**config.mk**
```make
export PLATFORM = ihp-sg13g2
export DESIGN_NAME = amo_reservation_unit_flat
export DESIGN_NICKNAME = d
export VERILOG_FILES = /design/src/rtl/amo_reservation_unit_if.sv /design/src/rtl/amo_reservation_unit.sv /design/src/flat_wrapper.sv
export SDC_FILE = /design/constraint.sdc
export NUM_CORES = 1
export LEC_CHECK = 0
export BUFFER_PORTS_ARGS = -buffer_cell sg13g2_buf_2
export CORE_MARGIN = 20
export CORE_UTILIZATION = 47
export DETAILED_ROUTE_END_ITERATION = 7
export PLACE_DENSITY = 0.94
export SYNTH_ARGS = -nofsm -noshare
export SYNTH_HDL_FRONTEND = slang
export SYNTH_SLANG_ARGS = --single-unit
```
**constraint.sdc**
```tcl
create_clock -name clk -period 1.33 [get_ports clk]
set_input_delay 0 -clock clk [delete_from_list [all_inputs] [get_ports clk]]
set_output_delay 0 -clock clk [all_outputs]
set_load 0.005 [all_outputs]
```
**src/rtl/amo_reservation_unit_if.sv**
```systemverilog
// amo_reservation_unit_if: LR/SC/invalidate requests and reservation status between the LS unit and the reservation tracker
interface amo_reservation_unit_if #(
  parameter int RESERVATION_WORDS = 8
);
  localparam int G = 2 + $clog2(RESERVATION_WORDS);
  logic lr_valid;
  logic [31:0] lr_addr;
  logic sc_valid;
  logic [31:0] sc_addr;
  logic inv_valid;
  logic [31:0] inv_addr;
  logic sc_done;
  logic sc_success;
  logic reservation_valid;
  logic [31-G:0] reservation_granule;
  modport master (
    output lr_valid, lr_addr, sc_valid, sc_addr, inv_valid, inv_addr,
    input sc_done, sc_success, reservation_valid, reservation_granule
  );
  modport slave (
    input lr_valid, lr_addr, sc_valid, sc_addr, inv_valid, inv_addr,
    output sc_done, sc_success, reservation_valid, reservation_granule
  );
endinterface

```
**src/rtl/amo_reservation_unit.sv**
```systemverilog
// amo_reservation_unit: single LR/SC reservation with LR_WAIT aging, invalidation kill and 1-cycle SC resolution
module amo_reservation_unit #(
  parameter int LR_WAIT = 32,
  parameter int RESERVATION_WORDS = 8
) (
  input logic clk,
  input logic rst,
  amo_reservation_unit_if.slave bus
);
  localparam int G = 2 + $clog2(RESERVATION_WORDS);
  localparam int CW = $clog2(LR_WAIT + 1);
  localparam logic [0:0] IDLE = 1'b0;
  localparam logic [0:0] RESERVED = 1'b1;
  logic [0:0] state;
  logic [31-G:0] granule;
  logic [CW-1:0] counter;
  logic sc_done_r;
  logic sc_success_r;
  logic inv_hit;
  logic sc_hit;
  // A matching invalidation in the SC's own cycle wins over the SC.
  always_comb begin
    inv_hit = state == RESERVED && bus.inv_valid && bus.inv_addr[31:G] == granule;
    sc_hit = state == RESERVED && bus.sc_addr[31:G] == granule && !inv_hit;
  end
  always_ff @(posedge clk) begin
    if (!rst) begin
      state <= IDLE;
      granule <= '0;
      counter <= '0;
      sc_done_r <= 1'b0;
      sc_success_r <= 1'b0;
    end else begin
      sc_done_r <= bus.sc_valid;
      sc_success_r <= bus.sc_valid && sc_hit;
      if (bus.lr_valid) begin
        state <= RESERVED;
        granule <= bus.lr_addr[31:G];
        counter <= CW'(LR_WAIT);
      end else if (state == RESERVED && (bus.sc_valid || inv_hit || counter == CW'(1))) begin
        state <= IDLE;
        counter <= '0;
      end else if (state == RESERVED) begin
        counter <= counter - 1'b1;
      end
    end
  end
  assign bus.sc_done = sc_done_r;
  assign bus.sc_success = sc_success_r;
  assign bus.reservation_valid = state == RESERVED;
  assign bus.reservation_granule = granule;
endmodule

```
**src/flat_wrapper.sv**
```systemverilog
// flat-port wrapper written by rule: the top's interface ports become plain ports
module amo_reservation_unit_flat 
#(
  parameter int LR_WAIT = 32,
  parameter int RESERVATION_WORDS = 8
)
  (clk, rst, bus_lr_valid, bus_lr_addr, bus_sc_valid, bus_sc_addr, bus_inv_valid, bus_inv_addr, bus_sc_done, bus_sc_success, bus_reservation_valid, bus_reservation_granule);
  amo_reservation_unit_if #(.RESERVATION_WORDS(RESERVATION_WORDS)) bus_i ();
  input logic clk;
  input logic rst;
  input wire logic [$bits(bus_i.lr_valid)-1:0] bus_lr_valid;
  input wire logic [$bits(bus_i.lr_addr)-1:0] bus_lr_addr;
  input wire logic [$bits(bus_i.sc_valid)-1:0] bus_sc_valid;
  input wire logic [$bits(bus_i.sc_addr)-1:0] bus_sc_addr;
  input wire logic [$bits(bus_i.inv_valid)-1:0] bus_inv_valid;
  input wire logic [$bits(bus_i.inv_addr)-1:0] bus_inv_addr;
  output wire logic [$bits(bus_i.sc_done)-1:0] bus_sc_done;
  output wire logic [$bits(bus_i.sc_success)-1:0] bus_sc_success;
  output wire logic [$bits(bus_i.reservation_valid)-1:0] bus_reservation_valid;
  output wire logic [$bits(bus_i.reservation_granule)-1:0] bus_reservation_granule;
  assign bus_i.lr_valid = bus_lr_valid;
  assign bus_i.lr_addr = bus_lr_addr;
  assign bus_i.sc_valid = bus_sc_valid;
  assign bus_i.sc_addr = bus_sc_addr;
  assign bus_i.inv_valid = bus_inv_valid;
  assign bus_i.inv_addr = bus_inv_addr;
  assign bus_sc_done = bus_i.sc_done;
  assign bus_sc_success = bus_i.sc_success;
  assign bus_reservation_valid = bus_i.reservation_valid;
  assign bus_reservation_granule = bus_i.reservation_granule;
  amo_reservation_unit #(.LR_WAIT(LR_WAIT), .RESERVATION_WORDS(RESERVATION_WORDS)) u_core (.clk(clk), .rst(rst), .bus(bus_i));
endmodule
```
==> metrics.md, run 1 <==
| Metric | Value |
|---|---|
| Critical register-to-register path startpoint | `u_core.bus.reservation_granule[10]` |
| Class of the most critical setup path | `reg -> reg` |
| Critical Path, Cell by Cell | `xnor2_1 > nand4_1 > nor4_1 > nand3_1 > buf_1 > nand3b_1 > a21oi_1` |
| Clock Skews | `around 0.0067 ns` |
| Pre-antenna DRT Iters | `4` |
| Slowest Stage Delay on Critical Path | `0.24 ns` |
| Chip Height | `132 um` |
| Metal3 WL post-DR | `roughly 4700 um` |
| Clk sink count | `36` |
| Wire length reported by the detailed router | `between 10000 and 15000 um` |
| Status | `finished clean` |
| Sequential share of the synthesized area | `between 40 and 50%` |
| Critical Path Start | `u_core.bus.reservation_granule[10]` |
| Post-placement worst setup slack | `between 0.06 and 0.07 ns` |
| Final instance area | `0.00599 mm2` |
| Antenna Nets Post-Route | `0` |
| Commonest cells after routing, fill and taps aside | `sg13g2_buf_2 (116), sg13g2_dfrbpq_1 (36), sg13g2_tiehi (36)` |
| Total GRT Usage | `under 10%` |
| First-pass GRT wire length | `17500 um` |
| Weighted congestion reported at the end of routability-driven placement | `0.611` |
| Antenna fix cells | `0` |
| Vias in the first global route | `2465` |
| Instance area at placement | `between 0.005 and 0.006 mm2` |
| Number of levels the H-tree was split into | `3` |
| Total power draw | `0.00251 W` |
| Routed vias/inst | `around 5.4` |
| Starting density of the core | `between 40 and 50%` |
| Yosys synthesis warning count | `1` |
| DR vias | `approximately 2.5k` |
| Clock tree from TritonCTS | `built` |
| Max-Cap Viols | `0` |
| Worst-Margin Slew | `0.196 ns` |
| Max transition margin | `between 90% and 100%` |
| Ports placed on the boundary | `131` |
| Max Buffers Root-to-Sink | `2` |
| Count of input and output buffers | `around 120` |
| Wire length the detailed router placed on Metal2 | `6440 um` |
| Number of storage elements in the synthesis netlist | `36` |
| Count of cell types in the netlist | `22` |
| CP Launch Type | `flip-flop` |
| Max frequency | `approximately 800 MHz` |
| Core Area | `0.00797 mm2` |
| Layout Area Growth over Synthesis | `51.1%` |
| Endpoints failing setup | `0` |
| Drt initial violations | `~200` |
| DRC | `0` |
| Min setup slack post-route | `between 0.07 and 0.08 ns` |
| Total length of routed Metal4 wires | `between 1000 and 1500 um` |
| Final Hold Viols | `0` |
| Max-slew violation count | `0` |
| Clock Tree Root | `sg13g2_buf_4` |
| Max-fanout violation count | `0` |
| Kind of end point of the critical path | `flip-flop` |
| Signal arrival time at the worst endpoint | `roughly 1.4 ns` |
| Post-synthesis cell count | `250` |
| Site row count | `23` |
| Synthesized cell area | `just under 0.004 mm2` |
| Total global routing overflow | `0` |
| Total CTS buffers | `9` |
| Share of the core filled with cells in the final layout | `75.2%` |
| Critical-path top delay cell | `sg13g2_dfrbpq_1` |
| CP required | `~1.4 ns` |
| Number of antenna violations at the first check in global routing | `0` |
| Placed wire-length estimate | `around 9400 um` |
| Die Span X | `between 100 and 150 um` |
| Number of tapcells | `0` |
| Start point of the worst hold path | `bus_sc_addr[15]` |
| WP buf/inv | `1` |
| Final period util | `between 90% and 100%` |
| Clock slew at the register clock pins of the worst setup and hold paths | `0.05 ns` |
| CP Max Fanout | `4` |
| Average cell area after synthesis | `15.9 um2` |
| Worst IR drop on VDD | `0.00313 V` |
| Ratio of total power to cell area | `between 400 and 500 mW/mm2` |
| Die Footprint | `roughly 0.017 mm2` |
| Total Nets Final | `~550` |
| Insertion delay of the later-clocked pin in the worst-skew pair | `between 0.2 and 0.25 ns` |
| Post-DR wirelength/cell | `about 27 um` |
| Largest net degree at the start of global routing | `9` |
| Post-layout min period | `1.26 ns` |
| Most common library cell in the layout ignoring fill and taps | `sg13g2_buf_2` |
| Leakage power | `about 170 nW` |
| Critical path's top delay family | `simple AND/OR/NAND/NOR gates` |
| Hold Path Class | `in -> reg` |
| Fraction of layout instances using a drive strength above 1 | `around 28%` |
[synthesized netlist by cell type]
cell type        count  area [um2]
sg13g2_nor3_1        4        36.3
sg13g2_xor2_1       22         319
sg13g2_nor2_1        8        58.1
sg13g2_inv_1         2        10.9
sg13g2_a21oi_1      32         290
sg13g2_nand2b_1     31         281
sg13g2_dfrbpq_1     36        1760
sg13g2_nand3b_1      1        12.7
sg13g2_and4_1        1        14.5
sg13g2_tiehi         1        7.26
sg13g2_nor4_1        9        98.0
sg13g2_nand3_1       2        18.1
sg13g2_nand4_1      11         120
sg13g2_xnor2_1      35         508
sg13g2_and2_1        2        18.1
sg13g2_o21ai_1       4        36.3
sg13g2_nand2_1      34         247
sg13g2_or4_1         1        14.5
sg13g2_a22oi_1       1        10.8
sg13g2_buf_1         9        65.3
sg13g2_nor2b_1       1        9.07
sg13g2_or2_1         3        27.2
[final cells by class]
cell class / count / area (um2)
clock buffers: 9 / 131
clock inverters: 4 / 21.8
fillers: 335 / 1980
inverters: 2 / 10.9
multi-input cells: 202 / 2130
flip-flops and latches: 36 / 1760
tie cells: 36 / 261
repair buffers: 163 / 1670
[worst min-delay path, cell delays in order]
cell and delay (ns):
sg13g2_buf_2 0.06, sg13g2_xnor2_1 0.06, sg13g2_nand4_1 0.05, sg13g2_nor4_1 0.04
[final timing paths]
check	to	slack, ns	cells after the start
worst min-delay path	u_core.bus.sc_success	0.02	4
worst max register to register	u_core.counter[5]	0.07	7
worst min register to register	u_core.counter[2]	0.32	2
worst max-delay path	u_core.counter[5]	0.07	7
[per-stage QoR]
stage / hold WS, ns / std cells / setup TNS [ns]
after floorplan: 0.0965 / 285 / 0
after global placement: 0.169 / 406 / 0
after detailed placement: 0.174 / 406 / 0
after CTS: 0.00998 / 450 / 0
after global routing: 0.0166 / 452 / -0.0422
final: 0.0196 / 452 / 0
[repair_timing]
item                                    CTS  global route
endpoints found under the setup margin    0             6
hold buffers                             31             0
setup buffers                             0             2
resized for setup                         0             1
endpoints found under the hold margin    30             0
[metal layers]
metal   track usage, %  part of all wire (%)  up-vias
Metal5               0                 0.025        -
Metal4            1.46                   8.7        2
Metal3            12.6                    39      124
Metal2            25.4                    53     1100
Metal1               -                     -     1232
[sequential cells by signal, summed over array words and instances, names as in the netlist]
| name | flops |
|---|---|
| u_core.bus.reservation_granule | 27 |
| u_core.counter | 6 |
| u_core.bus.reservation_valid | 1 |
| u_core.bus.sc_done | 1 |
| u_core.bus.sc_success | 1 |
[report_power, final]
part | internal, W | switching (W) | total, W
Clock | 0.000257 | 0.000266 | 0.000523
Combinational | 0.000240 | 0.000179 | 0.000420
Sequential | 0.00152 | 0.0000430 | 0.00157
[logic make-up after synthesis]
family | count (synthesis) | share of synthesized area (%)
compound gates | 37 | 8.51
xor+xnor | 57 | 20.9
buf+inv | 11 | 1.92
flops | 36 | 44.5
other cells | 1 | 0.183
simple gates | 108 | 24.1
Power figures use the tool's default switching activity.
==> inputs of run 2 (changes only) <==
--- a/config.mk
+++ b/config.mk
@@ -6,7 +6,7 @@
 export NUM_CORES = 1
 export LEC_CHECK = 0
 export BUFFER_PORTS_ARGS = -buffer_cell sg13g2_buf_2
-export CORE_MARGIN = 20
+export CORE_MARGIN = 22
 export CORE_UTILIZATION = 47
 export DETAILED_ROUTE_END_ITERATION = 7
 export PLACE_DENSITY = 0.94
==> metrics.md, run 2 (synthesized netlist as in run 1, its figures left out) <==
| Metric | Value |
|---|---|
| Clock slew at the register clock pins of the worst setup and hold paths | `0.04 ns (was 0.05 ns)` |
| Logic pwr share | `16.7% (about the same)` |
| Aggregate negative setup slack | `0 ns (unchanged)` |
| Class of the most critical setup path | `reg -> reg (unchanged)` |
| Sequential cell area | `0.00176 mm2 (unchanged)` |
| Critical Path, Cell by Cell | `xnor2_1 > nand4_1 > nor4_1 > nand3_1 > buf_4 > a22oi_1 > nor2_1 (was xnor2_1 > nand4_1 > nor4_1 > nand3_1 > buf_1 > nand3b_1 > a21oi_1)` |
| DRC | `0 (unchanged)` |
| Count of input and output buffers | `115 (unchanged)` |
| Max transition margin | `92.7% (was 92.2%)` |
| Site row count | `24 (was 23)` |
| Hold_ws | `0.0182 ns (was 0.0196 ns)` |
| Max-Cap Viols | `0 (unchanged)` |
| CP Launch Type | `flip-flop (unchanged)` |
| Number of tapcells | `0 (unchanged)` |
| Die Span X | `136 um (was 132 um)` |
| Clock Skews | `0.00634 ns (was 0.00667 ns)` |
| Power spent charging and discharging nets | `0.000479 W (was 0.000489 W)` |
| Endpoints failing setup | `0 (unchanged)` |
| Critical-path top delay cell | `sg13g2_dfrbpq_1 (unchanged)` |
| Hold Path Class | `in -> reg (unchanged)` |
| Most common library cell in the layout ignoring fill and taps | `sg13g2_buf_2 (unchanged)` |
| Filler cell count in the final layout | `403 (was 335)` |
| Starting density of the core | `47.7% (was 49.8%)` |
| Final period util | `90.8% (was 94.6%)` |
| Weighted congestion reported at the end of routability-driven placement | `0.598 (was 0.611)` |
| Setup repair after global routing missed its margin | `false` |
| Sequential power share | `62.7% (was 62.4%)` |
| Post-layout min period | `1.21 ns (was 1.26 ns)` |
| Slowest Stage Delay on Critical Path | `0.23 ns (was 0.24 ns)` |
| Placed wire-length estimate | `9720 um (was 9370 um)` |
| Clk sink count | `36 (unchanged)` |
| Post-DR wirelength/cell | `26.7 um (was 27.0 um)` |
| Switching share of power | `19.2% (was 19.5%)` |
| Clock tree from TritonCTS | `built (unchanged)` |
| Number of antenna violations at the first check in global routing | `0 (unchanged)` |
| First-pass GRT wire length | `17300 um (was 17500 um)` |
| Ports placed on the boundary | `131 (unchanged)` |
| Total global routing overflow | `0 (unchanged)` |
| Signal arrival time at the worst endpoint | `1.31 ns (was 1.36 ns)` |
| CP Max Fanout | `5 (was 4)` |
| Total CTS buffers | `9 (unchanged)` |
| Clock Power Share | `20.6% (was 20.9%)` |
| Number of non-filler instances in the completed layout | `451 (was 452)` |
| Chip Height | `136 um (was 132 um)` |
| Routed vias/inst | `5.41 (was 5.44)` |
| Worst-Margin Slew | `0.182 ns (was 0.196 ns)` |
| Insertion delay of the later-clocked pin in the worst-skew pair | `0.22 ns (was 0.23 ns)` |
| Layout Area Growth over Synthesis | `50.6% (was 51.1%)` |
| Number of levels the H-tree was split into | `3 (unchanged)` |
| Ratio of total power to cell area | `418 mW/mm2 (about the same)` |
| Number of placed instances with taps included | `408 (was 406)` |
| Total Nets Final | `550 (was 551)` |
| Vias in the first global route | `2294 (was 2465)` |
| Final Hold Viols | `0 (unchanged)` |
| Commonest cells after routing, fill and taps aside | `sg13g2_buf_2 (115), sg13g2_dfrbpq_1 (36), sg13g2_tiehi (36) (was sg13g2_buf_2 (116), sg13g2_dfrbpq_1 (36), sg13g2_tiehi (36))` |
| Antenna Nets Post-Route | `0 (unchanged)` |
| Max Buffers Root-to-Sink | `2 (unchanged)` |
| Max-slew violation count | `0 (unchanged)` |
| Max frequency | `828 MHz (was 794 MHz)` |
| Status | `finished clean (unchanged)` |
| Leakage power | `187 nW (was 172 nW)` |
| Max FFs per register | `27 (unchanged)` |
| Core Area | `0.00832 mm2 (was 0.00797 mm2)` |
| CP required | `1.44 ns (was 1.43 ns)` |
| Worst IR drop on VDD | `0.00314 V (was 0.00313 V)` |
| Drt initial violations | `194 (was 201)` |
| Max-fanout violation count | `0 (unchanged)` |
| Kind of end point of the critical path | `flip-flop (unchanged)` |
| Internal power contribution | `0.00202 W (about the same)` |
| Share of the core filled with cells in the final layout | `71.8% (was 75.2%)` |
| Largest net degree at the start of global routing | `9 (unchanged)` |
| Multi-input gate area in the final layout | `0.00213 mm2 (unchanged)` |
| Fraction of layout instances using a drive strength above 1 | `27.9% (about the same)` |
| Wire length reported by the detailed router | `12100 um (was 12200 um)` |
| Total GRT Usage | `9.07% (was 9.39%)` |
| Clock Tree Root | `sg13g2_buf_4 (unchanged)` |
| Pre-antenna DRT Iters | `4 (unchanged)` |
| WP buf/inv | `1 (unchanged)` |
| Antenna fix cells | `0 (unchanged)` |
| Die Footprint | `0.0185 mm2 (was 0.0174 mm2)` |
| Critical path's top delay family | `simple AND/OR/NAND/NOR gates (unchanged)` |
| DR vias | `2439 (was 2458)` |
run 2: cell count changes in the layout (fill, tap and decap cells not counted), sizes merged:
cell	delta
buf	+1
dlygate4sd3	-2
run 2: power groups by stage:
stage	Combinational (W)	Sequential [W]	Clock, W
after floorplan	0.000176	0.00157	0
after global routing	0.000450	0.00157	0.000567
final	0.000417	0.00156	0.000515
after detailed placement	0.000353	0.00158	0
after global placement	0.000339	0.00158	0
after CTS	0.000409	0.00156	0.000527
run 2: layout make-up:
class	count	area share (%)
clock buffers	9	2.19
clock inverters	4	0.365
inverters	2	0.182
multi-input cells	202	35.7
flip-flops and latches	36	29.5
tie cells	36	4.37
repair buffers	162	27.7
run 2: repair_timing:
action,CTS,global route
cloned,0,0
pin swaps,0,1
hold buffers,29,0
hold endpoints to repair,29,0
gates resized for setup,1,0
endpoints found under the setup margin,5,7
setup buffers,0,1
run 2: per-stage QoR:
| stage | power [W] | cell area [um2] | worst slack [ns] |
|---|---|---|---|
| after floorplan | 0.00175 | 4220 | 0.262 |
| after global placement | 0.00192 | 5320 | 0.0952 |
| after detailed placement | 0.00193 | 5320 | 0.00501 |
| after CTS | 0.00250 | 5960 | 0.0135 |
| after global routing | 0.00258 | 5970 | 0.0375 |
| final | 0.00250 | 5970 | 0.123 |
run 2: per-layer routing:
layer   global-route usage [%]  routed length [um]
Metal2                    26.7                6820
Metal4                       0                 536
Metal5                       0                  22
Metal3                    11.6                4680
run 2: path summary, 6_finish.rpt:
| check | startpoint | depth (start not counted) | slack, ns | end |
|---|---|---|---|---|
| setup reg to reg | u_core.bus.reservation_granule[21] | 7 | 0.12 | u_core.counter[0] |
| setup / recovery | u_core.bus.reservation_granule[21] | 7 | 0.12 | u_core.counter[0] |
| hold reg to reg | u_core.counter[2] | 2 | 0.31 | u_core.counter[2] |
| hold / removal | bus_sc_addr[10] | 4 | 0.02 | u_core.bus.sc_success |
run 2: tightest hold or removal path: cells and delay by family:
kind,cells,cell delay [ns]
simple gates,2,0.10
buf+inv,1,0.06
xor+xnor,1,0.06
==> inputs of run 3 (changes only) <==
--- a/config.mk
+++ b/config.mk
@@ -9,7 +9,8 @@
 export CORE_MARGIN = 22
 export CORE_UTILIZATION = 47
 export DETAILED_ROUTE_END_ITERATION = 7
-export PLACE_DENSITY = 0.94
+export GPL_TIMING_DRIVEN = 0
+export PLACE_DENSITY = 0.93
 export SYNTH_ARGS = -nofsm -noshare
 export SYNTH_HDL_FRONTEND = slang
 export SYNTH_SLANG_ARGS = --single-unit
==> metrics.md, run 3 (synthesized netlist as in run 1, its figures left out) <==
| Metric | Value |
|---|---|
| Status | `finished clean (unchanged)` |
| Endpoint of the worst-slack reg-to-reg timing path | `u_core.counter[5] (was u_core.counter[0])` |
| Worst IR drop on VDD | `0.00390 V (was 0.00314 V)` |
| Antenna fix cells | `0 (unchanged)` |
| Clock Skews | `0.00535 ns (was 0.00634 ns)` |
| Max Buffers Root-to-Sink | `2 (unchanged)` |
| Worst-Margin Slew | `0.206 ns (was 0.182 ns)` |
| Leakage power | `186 nW (was 187 nW)` |
| Setup repair after global routing missed its margin | `false (unchanged)` |
| Switching share of power | `19.3% (was 19.2%)` |
| Post-DR wirelength/cell | `27.0 um (was 26.7 um)` |
| Instance area at placement | `0.00533 mm2 (was 0.00532 mm2)` |
| Worst Hold Endpoint | `u_core.bus.sc_success (unchanged)` |
| Number of antenna violations at the first check in global routing | `0 (unchanged)` |
| Max-slew violation count | `0 (unchanged)` |
| Max frequency | `797 MHz (was 828 MHz)` |
| Logic pwr share | `16.5% (was 16.7%)` |
| CP required | `1.43 ns (was 1.44 ns)` |
| Clock slew at the register clock pins of the worst setup and hold paths | `0.04 ns (about the same)` |
| Total global routing overflow | `0 (unchanged)` |
| Routed vias/inst | `5.42 (was 5.41)` |
| Total GRT Usage | `9.18% (was 9.07%)` |
| Final period util | `94.4% (was 90.8%)` |
| Count of input and output buffers | `115 (unchanged)` |
| Internal power contribution | `0.00202 W (about the same)` |
| CP Max Fanout | `5 (unchanged)` |
| Wire length reported by the detailed router | `12200 um (was 12100 um)` |
| Max FFs per register | `27 (unchanged)` |
| Number of levels the H-tree was split into | `3 (unchanged)` |
| Chip Height | `136 um (unchanged)` |
| Final instance area | `0.00598 mm2 (was 0.00597 mm2)` |
| Site row count | `24 (unchanged)` |
| Class of the most critical setup path | `reg -> reg (unchanged)` |
| Number of tapcells | `0 (unchanged)` |
| Die Footprint | `0.0185 mm2 (unchanged)` |
| Hold Path Class | `in -> reg (unchanged)` |
| Pre-antenna DRT Iters | `4 (unchanged)` |
| Max transition margin | `91.8% (was 92.7%)` |
| Final Hold Viols | `0 (unchanged)` |
| Fraction of layout instances using a drive strength above 1 | `27.9% (about the same)` |
| Die Span X | `136 um (unchanged)` |
| Sequential power share | `62.7% (about the same)` |
| CP Launch Type | `flip-flop (unchanged)` |
| Worst Reg2Reg Path Length in Cells | `7 (unchanged)` |
| Most common library cell in the layout ignoring fill and taps | `sg13g2_buf_2 (unchanged)` |
| Total Nets Final | `551 (was 550)` |
| Max-fanout violation count | `0 (unchanged)` |
| Clock tree from TritonCTS | `built (unchanged)` |
| Kind of end point of the critical path | `flip-flop (unchanged)` |
| Internal reg-to-reg setup slack | `0.07 ns (was 0.12 ns)` |
| Core Area | `0.00832 mm2 (unchanged)` |
| Starting density of the core | `47.7% (unchanged)` |
| Critical register-to-register path startpoint | `u_core.bus.reservation_granule[18] (was u_core.bus.reservation_granule[21])` |
| Max-Cap Viols | `0 (unchanged)` |
| Total CTS buffers | `9 (unchanged)` |
| Worst hold path cell count | `4 (unchanged)` |
| Ports placed on the boundary | `131 (unchanged)` |
| Largest net degree at the start of global routing | `9 (unchanged)` |
| First-pass GRT wire length | `17600 um (was 17300 um)` |
| Signal arrival time at the worst endpoint | `1.36 ns (was 1.31 ns)` |
| Weighted congestion reported at the end of routability-driven placement | `0.588 (was 0.598)` |
| DRC | `0 (unchanged)` |
| Clk sink count | `36 (unchanged)` |
| Vias in the first global route | `2465 (was 2294)` |
| Antenna Nets Post-Route | `0 (unchanged)` |
| Endpoints failing setup | `0 (unchanged)` |
| Placed wire-length estimate | `9860 um (was 9720 um)` |
| Commonest cells after routing, fill and taps aside | `sg13g2_buf_2 (115), sg13g2_dfrbpq_1 (36), sg13g2_tiehi (36) (unchanged)` |
| Share of the core filled with cells in the final layout | `71.9% (was 71.8%)` |
| Post-layout min period | `1.26 ns (was 1.21 ns)` |
| Insertion delay of the later-clocked pin in the worst-skew pair | `0.22 ns (about the same)` |
| Ratio of total power to cell area | `418 mW/mm2 (about the same)` |
| Layout Area Growth over Synthesis | `50.8% (was 50.6%)` |
| Drt initial violations | `192 (was 194)` |
| Clock Power Share | `20.7% (was 20.6%)` |
| Start point of the worst hold path | `bus_sc_addr[10] (unchanged)` |
| Clock Tree Root | `sg13g2_buf_4 (unchanged)` |
| DR vias | `2449 (was 2439)` |
| Power spent charging and discharging nets | `0.000482 W (was 0.000479 W)` |
## run 3: cell types whose count changed in the layout (fill, tap and decap cells not counted)
cell          before  now
sg13g2_buf_1      17   18
## run 3: critical path, stage by stage (launching register included)
cell and delay (ns):
sg13g2_dfrbpq_1 0.24, sg13g2_xor2_1 0.13, sg13g2_nor4_2 0.23, sg13g2_and4_1 0.19, sg13g2_nand3_1 0.10, sg13g2_buf_4 0.12
sg13g2_nand3b_1 0.05, sg13g2_a21oi_1 0.07
## run 3: worst max path at each step
stage / from / to / cells past startpoint / slack (ns)
after floorplan: u_core.bus.reservation_granule[2] / u_core.counter[0] / 6 / 0.26
after detailed placement: u_core.bus.reservation_granule[4] / u_core.counter[4] / 6 / -0.03
final: u_core.bus.reservation_granule[18] / u_core.counter[5] / 7 / 0.07
after global placement: u_core.bus.reservation_granule[4] / u_core.counter[4] / 6 / 0.04
after global routing: u_core.bus.reservation_granule[10] / u_core.counter[0] / 7 / 0.02
after CTS: u_core.bus.reservation_granule[2] / u_core.counter[4] / 6 / 0.03
## run 3: cell type report
class                   count  area (um2)
fillers                   402        2340
multi-input cells         202        2130
repair buffers            154        1600
plain buffers               9        65.3
clock buffers               9         131
inverters                   2        10.9
tie cells                  36         261
flip-flops and latches     36        1760
clock inverters             4        21.8
## run 3: metrics by stage
step	setup WS (ns)	cells	hold WS [ns]	TNS, ns	total power [W]
after floorplan	0.262	285	0.0965	0	0.00175
after detailed placement	-0.0259	409	0.177	-0.110	0.00194
after global placement	0.0398	400	0.173	0	0.00191
after global routing	0.0210	452	0.0256	0	0.00259
final	0.0745	452	0.0229	0	0.00250
after CTS	0.0275	451	0.0193	0	0.00251
## run 3: per-layer routing
| layer | wire [um] | up-vias | global-route usage, % |
|---|---|---|---|
| Metal3 | 5090 | 101 | 13.1 |
| Metal2 | 6360 | 1114 | 24.6 |
| Metal1 | - | 1232 | - |
| Metal5 | 9 | - | 0 |
| Metal4 | 762 | 2 | 0.633 |
## run 3: power by group through the flow
| stage | clock network [W] | registers [W] | logic (W) |
|---|---|---|---|
| global route | 0.000573 | 0.00157 | 0.000447 |
| finish | 0.000517 | 0.00157 | 0.000414 |
| detailed placement | 0 | 0.00158 | 0.000353 |
| global placement | 0 | 0.00158 | 0.000334 |
| CTS | 0.000531 | 0.00157 | 0.000408 |
| floorplan | 0 | 0.00157 | 0.000176 |
## run 3: repair_timing
item,CTS,global route
setup buffers,0,1
endpoints found under the setup margin,7,7
hold endpoints to repair,28,0
pin swaps,0,1
resized for setup,1,0
hold buffers,29,0
